File: src/rtl/cpu_control_unit.sv
// rtl/cpu_control_unit.sv - multi-cycle fetch/decode/execute control FSM for the 8-bit accumulator computer
module cpu_control_unit #(
    parameter int TIMEOUT = 15
) (
    input  logic       clk,
    input  logic       reset,
    input  logic       start,
    input  logic [7:0] instr,
    input  logic       z_flag,
    input  logic       c_flag,
    input  logic       mem_ack,
    output logic       pc_inc,
    output logic       pc_load,
    output logic       ir_en,
    output logic       acc_en,
    output logic       flags_en,
    output logic [2:0] alu_op,
    output logic       src_imm,
    output logic       addr_sel,
    output logic       mem_rd,
    output logic       mem_wr,
    output logic       halted,
    output logic       error
);

    typedef enum logic [2:0] {
        S_IDLE   = 3'd0,
        S_FETCH  = 3'd1,
        S_DECODE = 3'd2,
        S_EXEC   = 3'd3,
        S_MEM    = 3'd4,
        S_HALT   = 3'd5
    } state_t;

    localparam logic [3:0] OP_NOP = 4'h0;
    localparam logic [3:0] OP_LDA = 4'h1;
    localparam logic [3:0] OP_STA = 4'h2;
    localparam logic [3:0] OP_ADD = 4'h3;
    localparam logic [3:0] OP_SUB = 4'h4;
    localparam logic [3:0] OP_AND = 4'h5;
    localparam logic [3:0] OP_OR  = 4'h6;
    localparam logic [3:0] OP_LDI = 4'h7;
    localparam logic [3:0] OP_JMP = 4'h8;
    localparam logic [3:0] OP_JZ  = 4'h9;
    localparam logic [3:0] OP_JC  = 4'hA;
    localparam logic [3:0] OP_NOT = 4'hB;
    localparam logic [3:0] OP_HLT = 4'hF;

    localparam logic [2:0] ALU_PASSB = 3'b000;
    localparam logic [2:0] ALU_ADD   = 3'b001;
    localparam logic [2:0] ALU_SUB   = 3'b010;
    localparam logic [2:0] ALU_AND   = 3'b011;
    localparam logic [2:0] ALU_OR    = 3'b100;
    localparam logic [2:0] ALU_NOT   = 3'b101;

    localparam logic [7:0] TIMEOUT_CNT = 8'(TIMEOUT);

    state_t     state;
    state_t     state_next;
    logic [7:0] wait_cnt;
    logic [3:0] opcode;
    logic       in_access;
    logic       timeout;

    assign opcode    = instr[7:4];
    assign in_access = (state == S_FETCH) || (state == S_MEM);
    // A same-cycle ack always beats the timeout.
    assign timeout   = in_access && !mem_ack && (wait_cnt == TIMEOUT_CNT);

    always_ff @(posedge clk or negedge reset) begin
        if (!reset) begin
            state    <= S_IDLE;
            wait_cnt <= 8'd0;
            error    <= 1'b0;
        end else begin
            state <= state_next;
            if (in_access && !mem_ack && !timeout) begin
                wait_cnt <= wait_cnt + 8'd1;
            end else begin
                wait_cnt <= 8'd0;
            end
            if (timeout) begin
                error <= 1'b1;
            end
        end
    end

    always_comb begin
        state_next = state;
        case (state)
            S_IDLE: begin
                if (start) state_next = S_FETCH;
            end
            S_FETCH: begin
                if (mem_ack)      state_next = S_DECODE;
                else if (timeout) state_next = S_HALT;
            end
            S_DECODE: begin
                case (opcode)
                    OP_LDA, OP_STA, OP_ADD, OP_SUB, OP_AND, OP_OR:
                        state_next = S_MEM;
                    OP_LDI, OP_JMP, OP_JZ, OP_JC, OP_NOT:
                        state_next = S_EXEC;
                    OP_HLT:
                        state_next = S_HALT;
                    default:
                        state_next = S_FETCH;
                endcase
            end
            S_EXEC: state_next = S_FETCH;
            S_MEM: begin
                if (mem_ack)      state_next = S_FETCH;
                else if (timeout) state_next = S_HALT;
            end
            S_HALT:  state_next = S_HALT;
            default: state_next = S_IDLE;
        endcase
    end

    always_comb begin
        pc_inc   = 1'b0;
        pc_load  = 1'b0;
        ir_en    = 1'b0;
        acc_en   = 1'b0;
        flags_en = 1'b0;
        alu_op   = ALU_PASSB;
        src_imm  = 1'b0;
        addr_sel = 1'b0;
        mem_rd   = 1'b0;
        mem_wr   = 1'b0;
        halted   = 1'b0;
        case (state)
            S_FETCH: begin
                mem_rd = 1'b1;
                ir_en  = mem_ack;
                pc_inc = mem_ack;
            end
            S_EXEC: begin
                case (opcode)
                    OP_LDI: begin
                        acc_en  = 1'b1;
                        src_imm = 1'b1;
                    end
                    OP_NOT: begin
                        acc_en   = 1'b1;
                        flags_en = 1'b1;
                        alu_op   = ALU_NOT;
                    end
                    OP_JMP:  pc_load = 1'b1;
                    OP_JZ:   pc_load = z_flag;
                    OP_JC:   pc_load = c_flag;
                    default: pc_load = 1'b0;
                endcase
            end
            S_MEM: begin
                addr_sel = 1'b1;
                mem_wr   = (opcode == OP_STA);
                mem_rd   = (opcode != OP_STA);
                case (opcode)
                    OP_ADD:  alu_op = ALU_ADD;
                    OP_SUB:  alu_op = ALU_SUB;
                    OP_AND:  alu_op = ALU_AND;
                    OP_OR:   alu_op = ALU_OR;
                    default: alu_op = ALU_PASSB;
                endcase
                // Register enables only fire on the cycle the memory completes.
                if (mem_ack && opcode != OP_STA) begin
                    acc_en   = 1'b1;
                    flags_en = (opcode != OP_LDA);
                end
            end
            S_HALT:  halted = 1'b1;
            default: halted = 1'b0;
        endcase
    end

endmodule

File: config.mk
export PLATFORM = asap7
export DESIGN_NAME = cpu_control_unit
export DESIGN_NICKNAME = d
export VERILOG_FILES = /design/src/rtl/cpu_control_unit.sv
export SDC_FILE = /design/constraint.sdc
export NUM_CORES = 1
export LEC_CHECK = 0
export ABC_AREA = 1
export BUFFER_PORTS_ARGS = -buffer_cell BUFx3_ASAP7_75t_R
export CORE_ASPECT_RATIO = 1.5
export CORE_MARGIN = 2
export CORE_UTILIZATION = 47
export CORNER = BC
export CTS_BUF_LIST = BUFx8_ASAP7_75t_R BUFx16f_ASAP7_75t_R
export CTS_CLUSTER_SIZE = 24
export DETAILED_ROUTE_END_ITERATION = 7
export PLACE_DENSITY = 0.78
export SLEW_MARGIN = 20
export SYNTH_ARGS = -nofsm -noshare
export SYNTH_HDL_FRONTEND = slang
export SYNTH_SLANG_ARGS = --single-unit
File: constraint.sdc
# times in ps, capacitances in fF
create_clock -name clk -period 260 [get_ports clk]
set_clock_uncertainty 20 [all_clocks]
set_input_delay 52 -clock clk [delete_from_list [all_inputs] [get_ports clk]]
set_output_delay 52 -clock clk [all_outputs]
set_load 3 [all_outputs]
==> results of run 1 <==
-- flip-flops by register name (all words and copies together) (netlist names) --
signal    flops
wait_cnt      8
state         3
error         1
-- logic make-up (layout without fill, tap and decap cells) --
logic type | count (synthesis) | in the layout | share of synthesized area, %
compound gates | 19 | 19 | 14.3
xor+xnor | 1 | 1 | 1.12
buf+inv | 22 | 50 | 8.77
flops | 12 | 12 | 31.8
other cells | 1 | 12 | 0.306
simple gates | 62 | 62 | 43.7
-- metal layers --
layer  vias up  GRT usage [%]  part of all wire [%]
M3          43           10.0                    53
M6           0              0                     0
M7           -              0                     0
M4           7           3.39                    15
M1         436              -                     -
M5           0           1.82                   3.3
M2         578           6.68                    28
-- worst min path at each step --
stage / start / endpoint / slack, ps / depth (start not counted)
CTS: reset / wait_cnt[6]$_DFF_PN0_ / 9 / 2
floorplan: reset / error$_DFFE_PN0P_ / 15 / 0
finish: reset / wait_cnt[7]$_DFF_PN0_ / 9 / 2
detailed placement: error$_DFFE_PN0P_ / error$_DFFE_PN0P_ / 18 / 1
global route: reset / wait_cnt[6]$_DFF_PN0_ / 10 / 2
global placement: error$_DFFE_PN0P_ / error$_DFFE_PN0P_ / 17 / 1
-- layout make-up --
cell class,instances,area [µm²]
Clock buffer,3,0.525
Fill cell,178,9.84
Tie cell,12,0.525
Tap cell,48,1.40
Inverter,20,0.919
Multi-Input combinational cell,82,8.53
Sequential cell,12,4.55
Timing Repair Buffer,27,2.41
-- stage by stage --
stage          hold WS, ps  instance area [µm²]  setup WS (ps)  std cells  util [%]
2_1_floorplan         15.1                 14.8           40.5        128         -
3_3_place_gp          17.3                 18.0           20.7        199      62.9
3_5_place_dp          17.7                 18.0           19.0        199      62.9
4_1_cts               9.01                 18.7           2.07        203      65.1
5_1_grt               9.63                 18.9         0.0495        204      65.7
6_report              8.53                 18.9           6.01        204      65.7
-- timing repair --
action / CTS / global route
hold buffers: 1 / 0
setup endpoints to repair: 1 / 3
endpoints found under the hold margin: 12 / 0
setup buffers: 0 / 1
resized for setup: 1 / 1
-- critical path, stage by stage (launching register included) --
cell	delay, ps
DFFASRHQNx1	43
INVx1	10
NAND2x1	13
NOR2x1	13
AND3x2	26
NAND2x2	12
NAND3x1	14
BUFx3	17
-- where the power goes --
group / switching (mW) / internal, mW
clock: 0.0224 / 0.0521
sequential: 0.0128 / 0.0692
combinational: 0.137 / 0.0964
total: 0.173 / 0.218
-- cell usage in the layout, fill, tap and decap left out, types with 2 or more instances in the layout --
cell	n
BUFx3	25
NAND2x1	14
NOR2x2	3
OR4x1	2
TIEHIx1	12
OAI21x1	8
AO21x1	7
NAND2x2	4
NOR3x1	2
AND2x2	7
AOI21x1	3
INVx1	18
NOR2x1	15
DFFASRHQNx1	12
BUFx8	3
NAND3x1	3
AND3x1	7
==> flow_metrics.py, run 1 <==
metrics = {
    "status": {
        "outcome": "finished, final reports clean",
    },
    "synth": {
        "synth_area_um2": 14.3,
        "synthCells": 117,
        "ys_async_sr_fraction_pct": 100,
        "post-synth-top-count-cell": "INVx1",
        "yosysSeqAreaShare_pct": 31.8,
        "synth_commonest_cells": "INVx1 (18), NAND2x1 (15), NOR2x1 (15), DFFASRHQNx1 (12)",
        "yosys_most_used_dff": "DFFASRHQNx1",
        "netlist_top_cells_area": "DFFASRHQNx1 (32%), NAND2x1 (9.2%), NOR2x1 (9.2%)",
        "yosysTopAreaCellShare_pct": 31.8,
        "yosysTopAreaCell": "DFFASRHQNx1",
        "syn_avg_cell_area_um2": 0.122,
        "yosysUniqueCellTypes": 25,
        "ys_seq_elements": 12,
        "yosys_warnings": 1,
    },
    "power_and_ir_drop": {
        "vdd_drop_max_mv": 6.11,
        "p_leak_nw": 10.3,
        "power.total_uw": 390,
        "power_density_mw_per_mm2": 20700,
    },
    "sta": {
        "period_share_pct": 97.7,
        "final-hold-violation-count": 0,
        "fin_crit_ps": 254,
        "tns_ps": 0,
        "timing.fmax_mhz": 3940,
        "setup-violations-final": 0,
        "tightestPinTransition_ps": 40.0,
        "drv_slew": 0,
        "maxSlewHeadroom_pct": 87.5,
        "rsz0062_at_grt": "no",
    },
    "flow_run": {
        "maxCapViolations": 0,
    },
    "floorplan": {
        "rows": 24,
        "die_w_um": 8.50,
        "boundaryPins": 28,
        "die_area_um2": 91.5,
        "core_region_area_um2": 28.7,
        "die_height_um": 10.8,
        "start_util_pct": 49.8,
    },
    "cts": {
        "cts-root-buf": "BUFx8",
        "htree_levels": 1,
        "clock_sinks": 12,
        "cts_tree": "done",
        "cts_buffers": 3,
        "clkTransAtPathRegs_ps": 9,
        "cts_buffer_depth": 2,
        "insertion_delay_ps": 32,
    },
    "setup_path": {
        "reg2reg_depth": 6,
        "rrSetupSlack_ps": 61,
        "r2r_start": "wait_cnt[0]$_DFF_PN0_",
        "critPathMaxFanout": 4,
        "start_kind": "register",
        "rr_endpoint": "wait_cnt[6]$_DFF_PN0_",
        "startpoint": "state[1]$_DFFE_PN0P_",
        "critical_path_arrival_ps": 182,
        "worst-setup-path-type": "reg -> out",
        "setup.worst_path.end_class": "output port",
        "endpoint": "acc_en",
        "worstPathRequired_ps": 188,
    },
    "cells_and_area": {
        "drive_above_1_share_pct": 32.7,
        "syn2layout_area_growth_pct": 31.8,
        "nets": 172,
        "antennaDiodeCount": 0,
    },
    "placed_design": {
        "io_buffers": 23,
        "dpl.hpwl_um": 267,
        "gp_congestion": 0.547,
    },
    "min_path": {
        "hp-class": "in -> async",
    },
    "drt": {
        "m4_length_um": 45,
        "drc_errors": 0,
        "viasPerCell": 5.22,
        "wirelength_um": 302,
        "routedWlPerCell_um": 1.48,
        "drt_iter0_drc": 7,
        "wl_m2_um": 85,
        "wl_m3_um": 161,
        "ant_nets": 0,
        "first_pass_iters": 3,
        "route.vias.total": 1064,
    },
    "global_route": {
        "grt_overflow": 0,
        "track_usage_pct": 4.51,
        "grt_max_degree": 13,
        "grt_pass1_wl_um": 518,
        "grt_pass1_vias": 1164,
    },
}
(Power assumes the default switching activity.)
==> run 2: changes to the inputs <==
- CORE_ASPECT_RATIO: 1.5 -> not set
- CTS_BUF_LIST: BUFx8_ASAP7_75t_R BUFx16f_ASAP7_75t_R -> not set
==> flow_metrics.py, run 2 (synthesis gave the netlist of run 1 again) <==
metrics = {
    "drt": {
        "wirelength_um": 282,
        "drt_iter0_drc": 5,
        "viasPerCell": 5.60,
        "wl_m3_um": 140,
        "wl_m2_um": 101,
        "route.vias.total": 1092,
        "drc_errors": 0,
        "routed.top_layer": "M5",
        "m4_length_um": 24,
        "ant_nets": 0,
        "routedWlPerCell_um": 1.45,
        "first_pass_iters": 2,
    },
    "setup_path": {
        "cpMaxStageDelayCell": "DFFASRHQNx1",
        "reg2reg_depth": 6,
        "critical_path_arrival_ps": 181,
        "crit_chain": "INVx1, NAND2x1, NOR2x1, AND3x2, NAND2x2, NAND3x1, BUFx3",
        "start_kind": "register",
        "critPathMaxStageDelay_ps": 44,
        "critPathMaxFanout": 4,
        "worstPathRequired_ps": 188,
        "setup.worst_path.end_class": "output port",
        "worst-setup-path-type": "reg -> out",
    },
    "cts": {
        "htree_levels": 1,
        "cts_tree": "done",
        "clkTransAtPathRegs_ps": 17,
        "cts-root-buf": "BUFx2",
        "clock_sinks": 12,
        "insertion_delay_ps": 31,
        "cts_buffers": 3,
        "cts_buffer_depth": 2,
    },
    "power_and_ir_drop": {
        "p_leak_nw": 10.2,
        "power_density_mw_per_mm2": 20100,
        "power.total_uw": 370,
        "vdd_drop_max_mv": 9.17,
    },
    "cells_and_area": {
        "drive_above_1_share_pct": 33.1,
        "syn2layout_area_growth_pct": 28.8,
        "nFillCells": 167,
        "antennaDiodeCount": 0,
        "final_common_cell": "BUFx3",
        "register_area_um2": 4.55,
        "regMostFlops": "wait_cnt",
        "multiInputGateArea_um2": 8.53,
        "nets": 172,
        "final_cell_mix": "BUFx3 (25), INVx1 (18), NOR2x1 (15)",
        "largest_reg_flops": 8,
        "top_regs": "wait_cnt: 8 flops, state: 3 flops, error: 1 flops",
    },
    "placed_design": {
        "dpl.hpwl_um": 247,
        "gp_congestion": 0.515,
        "io_buffers": 23,
    },
    "sta": {
        "drv_slew": 0,
        "tightestPinTransition_ps": 42.9,
        "period_share_pct": 97.4,
        "maxSlewHeadroom_pct": 86.6,
        "rsz0062_at_grt": "no",
        "fin_crit_ps": 253,
        "final-hold-violation-count": 0,
        "timing.fmax_mhz": 3950,
        "setup-violations-final": 0,
        "tns_ps": 0,
    },
    "floorplan": {
        "core_region_area_um2": 28.0,
        "rows": 19,
        "die_area_um2": 90.6,
        "die_w_um": 9.52,
        "die_height_um": 9.52,
        "boundaryPins": 28,
        "start_util_pct": 51.1,
    },
    "global_route": {
        "grt_max_degree": 13,
        "grt_pass1_vias": 1077,
        "grt_overflow": 0,
        "grt_pass1_wl_um": 469,
        "track_usage_pct": 4.00,
    },
    "min_path": {
        "hp-class": "in -> async",
    },
    "status": {
        "outcome": "finished, final reports clean",
    },
    "flow_run": {
        "maxCapViolations": 0,
    },
}
==> run 2: final cells by class <==
cell class	count	share of cell area, %
Clock buffer	4	2.14
Inverter	20	4.98
Multi-Input combinational cell	82	46.3
Sequential cell	12	24.7
Tap cell	38	6.01
Tie cell	12	2.85
Timing Repair Buffer	27	13.1
==> run 2: path summary, 6_finish.rpt <==
check | startpoint | end | slack, ps
min in group clk | error$_DFFE_PN0P_ | error$_DFFE_PN0P_ | 19
hold reg to reg | error$_DFFE_PN0P_ | error$_DFFE_PN0P_ | 19
setup reg to reg | wait_cnt[0]$_DFF_PN0_ | wait_cnt[6]$_DFF_PN0_ | 59
max in group asynchronous | reset | state[2]$_DFFE_PN0P_ | 199
hold / removal | reset | wait_cnt[3]$_DFF_PN0_ | 7
setup / recovery | state[1]$_DFFE_PN0P_ | acc_en | 7
==> run 2: per-stage QoR <==
stage	setup WS, ps	instances	utilization [%]	hold WS [ps]	area (µm²)
finish	6.66	195	65.9	6.89	18.4
floorplan	40.5	128	-	15.1	14.8
detailed placement	21.9	189	63.4	18.0	17.7
global placement	22.2	189	63.4	17.3	17.7
CTS	0.728	194	65.1	7.93	18.2
global route	1.32	195	65.9	7.24	18.4
==> run 2: timing repair <==
| action | CTS | global route |
|---|---|---|
| hold buffers | 1 | 0 |
| hold endpoints to repair | 12 | 0 |
| setup buffers | 0 | 1 |
| endpoints found under the setup margin | 0 | 4 |
| resized for setup | 0 | 2 |
==> run 2: critical path, delay by kind of cell (launching register included) <==
| family | cells | cell delay [ps] |
|---|---|---|
| and+or+nand+nor | 5 | 77 |
| DFF | 1 | 44 |
| buffers and inverters | 2 | 27 |
==> run 2: power by group <==
group          internal, mW  leakage [nW]  switching, mW
combinational        0.0964          8.63          0.136
clock                0.0327         0.283         0.0237
sequential           0.0686          1.26         0.0127
total                 0.198          10.2          0.172
==> run 2: routing by layer <==
metal / vias to the layer above / global-route usage, %
M1: 437 / -
M2: 569 / 8.32
M3: 63 / 7.82
M4: 23 / 1.99
M5: 0 / 1.42
M6: 0 / 0
M7: - / 0
==> run 3: changes to the inputs <==
- CORE_UTILIZATION: 47 -> 45
- PLACE_DENSITY: 0.78 -> 0.79
- clock period: 260 -> 291 ps (I/O delays scaled with it)
==> flow_metrics.py, run 3 (synthesis gave the netlist of run 1 again) <==
metrics = {
    "cells_and_area": {
        "final_cells": 193,
        "final_common_cell": "BUFx3",
        "drive_above_1_share_pct": 30.1,
        "regMostFlops": "wait_cnt",
        "largest_reg_flops": 8,
        "final_cell_mix": "BUFx3 (23), INVx1 (18), NAND2x1 (15), NOR2x1 (15)",
        "nets": 168,
        "antennaDiodeCount": 0,
        "final_core_util_pct": 60.0,
        "top_regs": "wait_cnt: 8 flops, state: 3 flops, error: 1 flops",
        "syn2layout_area_growth_pct": 26.0,
    },
    "floorplan": {
        "start_util_pct": 47.6,
        "die_height_um": 9.64,
        "boundaryPins": 28,
        "rows": 20,
        "die_w_um": 9.64,
        "core_region_area_um2": 30.0,
        "die_area_um2": 92.9,
    },
    "sta": {
        "tightestPinTransition_ps": 46.3,
        "final-hold-violation-count": 0,
        "fin_crit_ps": 282,
        "drv_slew": 0,
        "rsz0062_at_grt": "no",
        "tns_ps": 0,
        "setup-violations-final": 0,
        "hold_ws_ps": 2.18,
        "maxSlewHeadroom_pct": 85.5,
        "period_share_pct": 97.0,
        "timing.fmax_mhz": 3540,
    },
    "power_and_ir_drop": {
        "p_leak_nw": 9.67,
        "power_density_mw_per_mm2": 17400,
        "vdd_drop_max_mv": 9.91,
        "power.total_uw": 313,
    },
    "flow_run": {
        "maxCapViolations": 0,
    },
    "setup_path": {
        "worstPathRequired_ps": 213,
        "crit_path_frequent_cell": "NAND2x1",
        "critPathMaxStageDelay_ps": 57,
        "cp_top_family": "simple AND/OR/NAND/NOR gates",
        "worst-setup-path-type": "reg -> out",
        "critical_path_arrival_ps": 204,
        "crit_chain": "INVx1, NAND2x1, NOR2x1, AND3x1, NAND2x1, NAND3x1, BUFx3",
        "start_kind": "register",
        "critPathMaxFanout": 4,
        "setup.worst_path.end_class": "output port",
        "path_buf_inv": 2,
        "cpMaxStageDelayCell": "DFFASRHQNx1",
    },
    "drt": {
        "route.vias.total": 1068,
        "routedWlPerCell_um": 1.38,
        "drc_errors": 0,
        "viasPerCell": 5.53,
        "wl_m3_um": 130,
        "drt_iter0_drc": 16,
        "wl_m2_um": 97,
        "wirelength_um": 267,
        "first_pass_iters": 2,
        "ant_nets": 0,
        "m4_length_um": 21,
    },
    "status": {
        "outcome": "finished, final reports clean",
    },
    "placed_design": {
        "dpl.hpwl_um": 235,
        "io_buffers": 23,
        "gp_congestion": 0.508,
        "place_inst": 189,
    },
    "cts": {
        "cts_buffer_depth": 2,
        "clkTransAtPathRegs_ps": 17,
        "cts_setup_buffers": 0,
        "cts_tree": "done",
        "cts_buffers": 3,
        "ctsResizeCount": 0,
        "cts-root-buf": "BUFx2",
        "hold_buffers": 0,
        "htree_levels": 1,
        "insertion_delay_ps": 31,
        "clock_sinks": 12,
    },
    "global_route": {
        "grt_overflow": 0,
        "grt_max_degree": 13,
        "track_usage_pct": 3.63,
        "grt_pass1_vias": 992,
        "grt_pass1_wl_um": 429,
    },
    "min_path": {
        "hp-class": "in -> async",
    },
}
-- run 3: cell count changes in the layout (fill, tap and decap cells not counted) --
cell     before  now
BUFx2         4    3
AND3x1        7    8
NAND2x1      14   15
NAND2x2       4    3
BUFx6f        1    0
AND3x2        1    0
BUFx3        25   23
-- run 3: final cells by class --
class,instances,area [µm²]
Clock buffer,4,0.394
Fill cell,175,12.0
Inverter,20,0.919
Multi-Input combinational cell,82,8.46
Sequential cell,12,4.55
Tap cell,40,1.17
Tie cell,12,0.525
Timing Repair Buffer,23,2.01
-- run 3: path summary, 6_finish.rpt --
kind,startpoint,to,slack [ps],depth (start not counted)
max in group asynchronous,reset,wait_cnt[7]$_DFF_PN0_,236,1
worst max register to register,wait_cnt[0]$_DFF_PN0_,wait_cnt[6]$_DFF_PN0_,92,6
min in group clk,error$_DFFE_PN0P_,error$_DFFE_PN0P_,18,1
worst min register to register,error$_DFFE_PN0P_,error$_DFFE_PN0P_,18,1
worst max-delay path,state[1]$_DFFE_PN0P_,acc_en,9,7
worst min-delay path,reset,wait_cnt[3]$_DFF_PN0_,2,1
-- run 3: per-stage QoR --
| step | worst slack [ps] | area [µm²] |
|---|---|---|
| floorplan | 65.3 | 14.8 |
| global placement | 39.5 | 17.6 |
| detailed placement | 36.5 | 17.6 |
| CTS | 9.27 | 18.0 |
| global route | 0.778 | 18.0 |
| finish | 8.79 | 18.0 |
-- run 3: report_power, final --
part | total, mW | switching, mW | internal [mW]
sequential | 0.0846 | 0.0232 | 0.0614
clock | 0.0500 | 0.0208 | 0.0292
combinational | 0.179 | 0.106 | 0.0730
-- run 3: routing by layer --
metal	GRT usage, %	vias up	share of wire [%]
M1	-	429	-
M2	7.49	559	36
M3	6.99	57	49
M4	1.74	23	7.9
M5	1.54	0	6.4
M6	0	0	0
M7	0	-	0
